--- config.mk ---
export PLATFORM = asap7
export DESIGN_NAME = exception_sequencer
export DESIGN_NICKNAME = d
export VERILOG_FILES = /design/src/rtl/exception_sequencer.sv
export SDC_FILE = /design/constraint.sdc
export NUM_CORES = 1
export LEC_CHECK = 0
export ABC_AREA = 1
export BUFFER_PORTS_ARGS = -buffer_cell BUFx4_ASAP7_75t_R
export CAP_MARGIN = 20
export CORE_MARGIN = 1
export CORE_UTILIZATION = 35
export CORNER = TC
export DETAILED_ROUTE_END_ITERATION = 10
export SYNTH_ARGS = -nofsm -noshare
export SYNTH_HDL_FRONTEND = slang
export SYNTH_SLANG_ARGS = --single-unit
--- constraint.sdc ---
# times in ps, capacitances in fF
create_clock -name clk -period 370 [get_ports clk]
set_clock_uncertainty 20 [all_clocks]
set_input_delay 92.5 -clock clk [delete_from_list [all_inputs] [get_ports clk]]
set_output_delay 92.5 -clock clk [all_outputs]
set_load 3 [all_outputs]
--- src/rtl/exception_sequencer.sv ---
// exception_sequencer: multicycle exception entry (Cause/EPC write, handler fetch, PC load).
// Sits beside the main control unit, which stalls while busy is high.
module exception_sequencer #(
    parameter int          MEM_LATENCY = 1,
    parameter logic [31:0] EPC_OFFSET  = 32'd4
) (
    input  logic        clk,
    input  logic        reset,
    input  logic        exc_opcode,
    input  logic        exc_overflow,
    input  logic        exc_divzero,
    input  logic [31:0] pc_in,
    input  logic [7:0]  mem_data_in,
    output logic [1:0]  cause_sel,
    output logic        cause_write,
    output logic        epc_write,
    output logic [31:0] epc_value,
    output logic        mem_read,
    output logic [31:0] mem_addr,
    output logic        pc_write,
    output logic [31:0] pc_value,
    output logic        busy,
    output logic        nested_err
);
    typedef enum logic [1:0] {IDLE, CAPTURE, WAIT, LOAD} state_t;
    localparam logic [3:0] LAT = 4'(MEM_LATENCY);
    state_t      state, next;
    logic [1:0]  sel;
    logic [31:0] pc_lat;
    logic [3:0]  cnt;
    logic [7:0]  data;
    logic        req;
    assign req = exc_opcode | exc_overflow | exc_divzero;
    assign cause_sel = sel;
    always_ff @(posedge clk) begin
        if (reset) begin
            state      <= IDLE;
            sel        <= 2'b00;
            pc_lat     <= '0;
            cnt        <= '0;
            data       <= '0;
            nested_err <= 1'b0;
        end else begin
            state <= next;
            if (state == IDLE && req) begin
                sel    <= exc_opcode ? 2'b00 : exc_overflow ? 2'b01 : 2'b10;
                pc_lat <= pc_in;
            end
            cnt <= state == CAPTURE ? LAT : state == WAIT ? cnt - 4'd1 : cnt;
            if (state == WAIT && cnt == 4'd1)
                data <= mem_data_in;
            if (state != IDLE && req)
                nested_err <= 1'b1;
        end
    end
    // Strobes are masked while reset is high so an aborted sequence never writes state.
    always_comb begin
        next = state;
        case (state)
            IDLE:    next = req ? CAPTURE : IDLE;
            CAPTURE: next = WAIT;
            WAIT:    next = cnt == 4'd1 ? LOAD : WAIT;
            default: next = IDLE;
        endcase
        busy        = state != IDLE;
        cause_write = state == CAPTURE && !reset;
        epc_write   = state == CAPTURE && !reset;
        epc_value   = state == CAPTURE ? pc_lat - EPC_OFFSET : '0;
        mem_read    = state == CAPTURE || state == WAIT;
        mem_addr    = mem_read ? 32'd253 + 32'(sel) : '0;
        pc_write    = state == LOAD && !reset;
        pc_value    = state == LOAD ? {24'b0, data} : '0;
    end
endmodule
==> metrics.csv, run 1 <==
metric,value,unit
status,finished with violations,
failing checks,negative setup slack,
Setup-failing EPs final,35,
final std cells w/o fill,730,
ys flop type,DFFHQNx1,
CP endpoint kind,output port,
M2 WL,481,µm
post-layout minimum cycle time,425,ps
vias in the first global route,4202,
worst slew pin tran,125,ps
DRC,0,
Clock Pin Slew Worst Setup and Hold Paths,33,ps
diode count,0,
CTS tree,done,
Synth Register Bits,49,
highest clock rate,2.35,GHz
leading post-synthesis cells by cell area,"DFFHQNx1 (26%), OA21x2 (11%), NAND2x1 (9.4%), NOR2x1 (9.0%), AOI21x1 (8.6%)",
Die X,14.4,µm
largest net degree at the start of global routing,37,
sequential-to-total area share from yosys stat,26.4,%
post-route worst setup slack,-54.9,ps
"Distinct cells, synth",25,
via count,4249,
fin crit share,115,%
top-count cell post-synth,BUFx2,
Worst Hold Class,in -> reg,
vias per std cell,5.82,
Internal,0.393,mW
first-pass GRT wire length,2.00,mm
Sequential Area,14.3,µm²
Boundary Pins,149,
Root Driver,BUFx4,
P per Cell Area,9200,mW/mm²
Fin. Hold Viols,0,
M4 WL post-DR,134,µm
M3 wire length,618,µm
core area,150,µm²
Worst Setup SP,pc_lat[3],
TNS Setup,-1161,ps
highest routed layer,M5,
Die Ht,14.4,µm
drt initial violations,55,
CP startpoint kind,flop,
Routability Congestion,0.551,
Net Sw Power,0.289,mW
DRT antenna net count,0,
Net Sw Frac,42.3,%
WL/cell,1.78,µm
pre-CTS setup slack,0.211,ps
Pins Over Slew Limit,0,
clk buf depth,2,
max-cap viol count,0,
CP Max Fanout,5,
worst endpoint required time,258,ps
Area Overhead vs Synth,36.7,%
Worst EP arrival,312,ps
fillers,843,
First-pass DRT Iterations,4,
CTS sink cnt,49,
Mean Syn Cell Area,0.111,µm²
P_leak,71.3,nW
grt total ovfl,0,
area used by multi-input combinational logic,32.5,µm²
relative slew slack,61.0,%
final net count,684,
top cell type's share of synthesized area,26.4,%
CTS H-tree lvls,2,
starting density of the core,36.0,%
post-synth top area cell,DFFHQNx1,
IO Port Bufs,101,
final hold slack,31.6,ps
commonest cells in the netlist,"BUFx2 (63), INVx1 (62), OA21x2 (60), NAND2x1 (58), NOR2x1 (56)",
Die ar.,208,µm²
routed wire length,1.30,mm
Reg power frac,31.0,%
Async SR Flop Fraction,0,%
Clk pwr share,14.0,%
Worst-Skew Late Latency,62,ps
worst hold start,mem_data_in[4],
Gate power share,55.0,%
RSZ-0062 raised after global routing,yes,
placed insts,682,
r2r startpoint,state[1],
Peak VDD IR,0.00242,V
overall routing resource usage,7.50,%
Synth Cell Area,54.1,µm²
crit path kind,reg -> out,
fraction of layout cells with a size suffix above 1,45.9,%
Site Rows,45,
hpwl dp,1.01,mm
synth warn,1,
post-synthesis cell count,489,
CTS Buf Count,5,
## power by group through the flow
| stage | combinational [mW] | clock (mW) | sequential, mW |
|---|---|---|---|
| finish | 0.375 | 0.0954 | 0.211 |
| global route | 0.392 | 0.104 | 0.213 |
| CTS | 0.350 | 0.0978 | 0.211 |
| detailed placement | 0.311 | 0 | 0.220 |
| global placement | 0.310 | 0 | 0.220 |
| floorplan | 0.244 | 0 | 0.220 |
## cell usage in the layout, fill, tap and decap left out
cell type     count
AND2x2           10
NOR2x1           48
NAND2x2          11
BUFx4f            2
BUFx4            75
NAND3x2           2
BUFx3            59
AND3x1           14
BUFx12f           1
INVx2             7
CKINVDCx5p33      1
OA21x2           60
AO21x1            1
BUFx6f           37
OR2x6             1
XOR2x2            6
INVx3             1
DFFHQNx2          2
TIELOx1          47
DFFHQNx1         47
OA211x2           2
OR3x1             1
NAND2x1          52
NOR3x1            1
AOI21x1          40
INVx4             1
NOR2x2           13
INVx5             1
CKINVDCx6p67      1
NAND3x1          11
AND2x4            1
INVx1            57
OAI21x1          27
## path summary, 6_finish.rpt
path,to,slack (ps),cells after the start
max,epc_value[30],-55,8
min,data[4],32,3
min reg2reg,cnt[3],38,1
max reg2reg,pc_lat[9],100,7
## critical path: stages (launching register included)
cell      delay [ps]
DFFHQNx1          66
NAND2x2           27
NOR2x2            25
NAND2x2           33
NOR2x2            23
BUFx6f            24
NAND3x2           14
AOI21x1           14
BUFx6f            21
## logic make-up (layout without fill, tap and decap cells)
group | after synthesis | after routing | synth area share (%)
simple gates | 165 | 165 | 29.6
buf+inv | 138 | 243 | 15.8
compound gates | 130 | 130 | 26.3
flops | 49 | 49 | 26.4
xor+xnor | 6 | 6 | 1.78
other cells | 1 | 47 | 0.0808
## metrics by stage
step                power, mW  utilization [%]  area, µm²
global route            0.708             49.3       74.0
CTS                     0.659             47.4       71.3
detailed placement      0.531             43.9       66.0
floorplan               0.464                -       56.1
finish                  0.681             49.3       74.0
global placement        0.530             43.9       66.0
## flip-flops by register name, summed over array words and instances (netlist names)
name / flops
cnt: 4
data: 8
cause_sel: 2
state: 2
nested_err: 1
pc_lat: 32
## per-layer routing
metal | GRT usage [%] | up-vias
M1 | - | 1739
M2 | 16.0 | 2194
M3 | 14.7 | 239
M4 | 3.49 | 77
M5 | 2.59 | 0
M6 | 0 | 0
M7 | 0 | -
## final cells by class
cell class / instances / share of cell area [%]
clock buffer: 5 / 0.689
tap: 90 / 3.55
multi-input combinational: 301 / 43.9
inverter: 66 / 4.14
sequential: 49 / 19.3
timing repair buffer: 169 / 24.6
clock inverter: 3 / 1.04
tie: 47 / 2.78
## repair_timing
| item | 4_1_cts | 5_1_grt |
|---|---|---|
| pin swaps | 35 | 23 |
| setup endpoints to repair | 48 | 40 |
| hold buffers | 0 | 0 |
| setup buffers | 26 | 12 |
| cloned | 0 | 2 |
| gates resized for setup | 59 | 43 |
No activity file was read; power rests on OpenSTA's default activity.
==> run 2: changes to the inputs <==
- SETUP_SLACK_MARGIN: unset -> 10.0
==> metrics.csv, run 2 (synthesized netlist as in run 1, its figures left out) <==
metric,value,unit,change
Reg power frac,30.9,%,about the same
Clk pwr share,13.9,%,about the same
Area Overhead vs Synth,37.9,%,
diode count,0,,unchanged
Worst Hold Class,in -> reg,,
core area,150,µm²,unchanged
Boundary Pins,149,,unchanged
vias in the first global route,4227,,+0.59%
highest clock rate,2.37,GHz,+0.90%
Worst EP arrival,309,ps,-4 ps
fin crit share,114,%,-1.0 points
vias per std cell,5.80,,-0.42%
"most common cell after layout, fill and taps aside",BUFx4,,
Internal,0.393,mW,about the same
status,finished with violations,,
post-layout minimum cycle time,421,ps,-3.81 ps
CP dominant cell by count,BUFx6f,,
post-route worst setup slack,-51.1,ps,+3.81 ps
relative slew slack,60.6,%,-0.33 points
TNS Setup,-1245,ps,-83.7 ps
crit path kind,reg -> out,,
Setup-failing EPs final,36,,+2.9%
via count,4237,,-0.28%
WL/cell,1.76,µm,-0.91%
Placed Instance Area,66.0,µm²,unchanged
Root Driver,BUFx4,,
RSZ-0062 raised after global routing,yes,,
final net count,685,,+0.15%
IO Port Bufs,101,,unchanged
Largest regs,"pc_lat (32), data (8), cnt (4)",,
final hold slack,31.6,ps,+0.00940 ps
starting density of the core,36.0,%,unchanged
Worst-Skew Late Latency,62,ps,about the same
fraction of layout cells with a size suffix above 1,47.4,%,+1.5 points
crit-path max cell delay,61,ps,-5 ps
Clock Pin Slew Worst Setup and Hold Paths,33,ps,about the same
grt total ovfl,0,,unchanged
Fin. Hold Viols,0,,unchanged
DRT antenna net count,0,,unchanged
slowest cell on the critical path,DFFHQNx1,,
CTS tree,done,,
hpwl dp,1.01,mm,unchanged
First-pass DRT Iterations,3,,-1
P_leak,72.6,nW,+1.9%
most frequent cells in the layout,"BUFx4 (73), OA21x2 (60), BUFx3 (60), INVx1 (54), NAND2x1 (49)",,
failing checks,negative setup slack,,
Die ar.,208,µm²,unchanged
max-cap viol count,0,,unchanged
Site Rows,45,,unchanged
largest register by flop count,pc_lat,,
max reg flops,32,,unchanged
CP endpoint kind,output port,,
CTS sink cnt,49,,unchanged
Routability Congestion,0.551,,unchanged
CTS H-tree lvls,2,,unchanged
first-pass GRT wire length,2.04,mm,+1.9%
overall routing resource usage,7.68,%,+0.17 points
drt initial violations,53,,-3.6%
CP Max Fanout,5,,unchanged
worst endpoint required time,258,ps,about the same
Die Ht,14.4,µm,unchanged
CTS Buf Count,5,,unchanged
"CP delay by family, top",simple AND/OR/NAND/NOR gates,,
P per Cell Area,9160,mW/mm²,-0.48%
Peak VDD IR,0.00246,V,+1.5%
Die X,14.4,µm,unchanged
Gate power share,55.1,%,about the same
routed wire length,1.29,mm,-0.77%
Net Sw Power,0.291,mW,+1.0%
WP buf/inv,2,,unchanged
largest net degree at the start of global routing,37,,unchanged
CP startpoint kind,flop,,
Final Power,0.684,mW,+0.40%
crit path cell chain,NAND2x1 -> NOR2x1 -> NAND2x2 -> NOR2x2 -> BUFx6f -> NAND3x2 -> AOI21x1 -> BUFx6f,,
Net Sw Frac,42.6,%,+0.26 points
Pins Over Slew Limit,0,,unchanged
clk buf depth,2,,unchanged
worst slew pin tran,126,ps,+1.07 ps
design area,74.7,µm²,+0.89%
DRC,0,,unchanged
-- run 2: cell types whose count changed in the layout (fill, tap and decap cells not counted), moves of 2 or more --
cell,change
NAND2x2,+3
BUFx6f,+5
BUFx4,-2
BUFx4f,-2
INVx2,+2
NOR2x2,+2
NAND2x1,-3
NOR2x1,-2
INVx1,-3
-- run 2: worst register-to-register path, stage by stage (launching register included) --
cell and delay [ps]:
DFFHQNx2 81, BUFx6f 28, BUFx3 19, NAND2x2 15, NOR2x1 20, INVx2 12, BUFx3 37, OAI21x1 23
AOI21x1 17
-- run 2: per-stage QoR --
step / setup WS, ps / utilization (%) / std cells
after detailed placement: 0.211 / 43.9 / 682
after CTS: -55.0 / 48.0 / 720
after global placement: 5.07 / 43.9 / 682
after global routing: -65.2 / 49.7 / 731
after floorplan: 23.0 / - / 535
final: -51.1 / 49.7 / 731
-- run 2: final cells by class --
cell class | instances | area, µm²
Fill cell | 840 | 75.6
Multi-Input combinational cell | 301 | 33.0
Timing Repair Buffer | 170 | 18.3
Sequential cell | 49 | 14.3
Inverter | 66 | 3.12
Tap cell | 90 | 2.62
Tie cell | 47 | 2.06
Clock inverter | 3 | 0.773
Clock buffer | 5 | 0.510
-- run 2: metal layers --
layer / GRT usage (%) / part of all wire (%) / routed length (µm) / vias up
M1: - / - / - / 1740
M2: 16.5 / 38 / 486 / 2173
M3: 14.9 / 47 / 606 / 243
M4: 3.47 / 10 / 130 / 81
M5: 2.65 / 4.9 / 63 / 0
M6: 0 / 0 / 0 / 0
M7: 0 / 0 / 0 / -
-- run 2: final timing paths --
check                 start            end  slack, ps  cells past startpoint
min reg2reg          cnt[3]         cnt[3]         38                      1
max reg2reg        state[1]      pc_lat[9]         85                      8
max               pc_lat[7]  epc_value[30]        -51                      8
min          mem_data_in[4]        data[4]         32                      3
-- run 2: power by group through the flow --
stage | registers (mW) | logic (mW) | clock network, mW
after floorplan | 0.220 | 0.244 | 0
after global placement | 0.220 | 0.310 | 0
after detailed placement | 0.220 | 0.311 | 0
after CTS | 0.211 | 0.358 | 0.0978
after global routing | 0.213 | 0.395 | 0.104
final | 0.212 | 0.377 | 0.0952
-- run 2: timing repair --
item,4_1_cts,5_1_grt
pin swaps,35,30
hold buffers,0,0
resized for setup,76,48
endpoints found under the setup margin,52,51
setup buffers,28,13
cloned,2,0
==> run 3: changes to the inputs <==
- PLACE_DENSITY: unset -> 0.57
==> metrics.csv, run 3 (synthesized netlist as in run 1, its figures left out) <==
metric,value,unit,change
First-pass DRT Iterations,3,,unchanged
final net count,688,,+0.44%
Boundary Pins,149,,unchanged
status,finished with violations,,
failing checks,negative setup slack,,
Worst-Skew Late Latency,62,ps,about the same
"most common cell after layout, fill and taps aside",BUFx4,,
CP startpoint kind,flop,,
Clock Pin Slew Worst Setup and Hold Paths,32,ps,about the same
vias per std cell,5.81,,+0.32%
M3 wire length,611,µm,+0.83%
DRT antenna net count,0,,unchanged
TNS Setup,-1127,ps,+118 ps
RSZ-0062 raised after global routing,yes,,
worst hold endpoint,data[5],,
Worst Hold Class,in -> reg,,
Final Power,0.687,mW,+0.37%
M4 WL post-DR,140,µm,+7.7%
max-cap viol count,0,,unchanged
Die Ht,14.4,µm,unchanged
post-route worst setup slack,-54.5,ps,-3.45 ps
highest clock rate,2.36,GHz,-0.81%
first-pass GRT wire length,2.02,mm,-0.79%
CTS sink cnt,49,,unchanged
via count,4268,,+0.73%
Final Util,49.7,%,about the same
fin crit share,115,%,+0.93 points
CP Max Fanout,5,,unchanged
Peak VDD IR,0.00228,V,-7.3%
r2r startpoint,state[0],,
P per Cell Area,9200,mW/mm²,+0.39%
register-to-register setup slack,76,ps,-9 ps
fillers,826,,-1.7%
IO Port Bufs,101,,unchanged
WL/cell,1.79,µm,+1.8%
worst slew pin tran,78.8,ps,-47.2 ps
diode count,0,,unchanged
overall routing resource usage,7.60,%,-0.071 points
drt initial violations,50,,-5.7%
Net Sw Frac,42.1,%,-0.51 points
Pins Over Slew Limit,0,,unchanged
fraction of layout cells with a size suffix above 1,45.8,%,-1.6 points
starting density of the core,36.0,%,unchanged
final hold slack,31.5,ps,-0.129 ps
Post-CTS Hold Buffers,0,,unchanged
CTS Buf Count,5,,unchanged
Sequential Area,14.3,µm²,-0.10%
Reg power frac,30.6,%,-0.3 points
Root Driver,BUFx4,,
Die ar.,208,µm²,unchanged
highest routed layer,M5,,
Largest regs,"pc_lat (32), data (8), cnt (4)",,
core area,150,µm²,unchanged
largest net degree at the start of global routing,37,,unchanged
largest register by flop count,pc_lat,,
vias in the first global route,4198,,-0.69%
most frequent cells in the layout,"BUFx4 (64), OA21x2 (60), BUFx3 (59), INVx1 (58), NAND2x1 (52)",,
Gate power share,56.0,%,+0.9 points
area used by multi-input combinational logic,32.4,µm²,-1.7%
Reg2Reg Depth,10,,+2
relative slew slack,75.4,%,+15 points
Die X,14.4,µm,unchanged
clk buf depth,2,,unchanged
routed wire length,1.32,mm,+2.3%
Reg-to-Reg End,data[4],,
DRC,0,,unchanged
Routability Congestion,0.545,,-0.93%
Net Sw Power,0.289,mW,-0.83%
M2 WL,511,µm,+5.1%
CTS H-tree lvls,2,,unchanged
CTS tree,done,,
Worst EP arrival,312,ps,+3 ps
Fin. Hold Viols,0,,unchanged
Clk pwr share,13.4,%,-0.5 points
worst hold start,mem_data_in[5],,
P_leak,73.6,nW,+1.3%
Site Rows,45,,unchanged
Internal,0.398,mW,+1.3%
worst hold path depth,3,,unchanged
CP endpoint kind,output port,,
Area Overhead vs Synth,37.9,%,about the same
grt total ovfl,0,,unchanged
Setup-failing EPs final,36,,unchanged
crit path kind,reg -> out,,
hpwl dp,1.00,mm,-0.44%
post-layout minimum cycle time,425,ps,+3.45 ps
worst endpoint required time,258,ps,about the same
max reg flops,32,,unchanged
run 3: final cells by class:
class,instances,area share [%]
Tie cell,47,2.75
Clock inverter,3,0.683
Timing Repair inverter,1,0.117
Clock buffer,5,0.683
Timing Repair Buffer,172,25.6
Inverter,66,4.12
Multi-Input combinational cell,301,43.4
Tap cell,90,3.51
Sequential cell,49,19.2
run 3: worst max-delay path by stage:
stage,from,endpoint,slack [ps],cells past startpoint
after floorplan,pc_lat[2],epc_value[17],23,6
after global placement,pc_lat[16],epc_value[26],3,8
after detailed placement,pc_lat[5],epc_value[14],3,7
after CTS,pc_lat[3],epc_value[14],-59,7
after global routing,pc_lat[8],epc_value[14],-67,7
final,pc_lat[8],epc_value[12],-55,7
run 3: through the flow:
step | worst slack [ps] | area, µm² | instances
after floorplan | 23.0 | 56.1 | 535
after global placement | 3.03 | 66.3 | 685
after detailed placement | 2.51 | 66.3 | 685
after CTS | -58.6 | 72.3 | 720
after global routing | -66.8 | 74.7 | 734
final | -54.5 | 74.7 | 734
run 3: critical path, cell delays in order, from the launching register on:
cell and delay [ps]:
DFFHQNx1 71, NAND2x1 26, NOR2x1 22, NAND2x2 32
NOR2x2 25, XOR2x2 38, NOR2x1 12, BUFx6f 21
run 3: repair_timing:
item                                    in CTS  in global routing
pin swaps                                   39                 24
cloned                                       1                  2
gates resized for setup                     86                 43
endpoints found under the setup margin      51                 53
setup buffers                               26                 12
run 3: power by group through the flow:
stage	Sequential [mW]	Clock (mW)	Combinational, mW
after floorplan	0.220	0	0.244
after global placement	0.219	0	0.313
after detailed placement	0.219	0	0.314
after CTS	0.211	0.0944	0.365
after global routing	0.212	0.0989	0.402
final	0.210	0.0921	0.384
run 3: layer usage:
| layer | up-vias | global-route usage [%] |
|---|---|---|
| M7 | - | 0 |
| M6 | 0 | 0 |
| M5 | 0 | 2.26 |
| M4 | 68 | 4.09 |
| M3 | 237 | 14.7 |
| M2 | 2215 | 16.1 |
| M1 | 1748 | - |
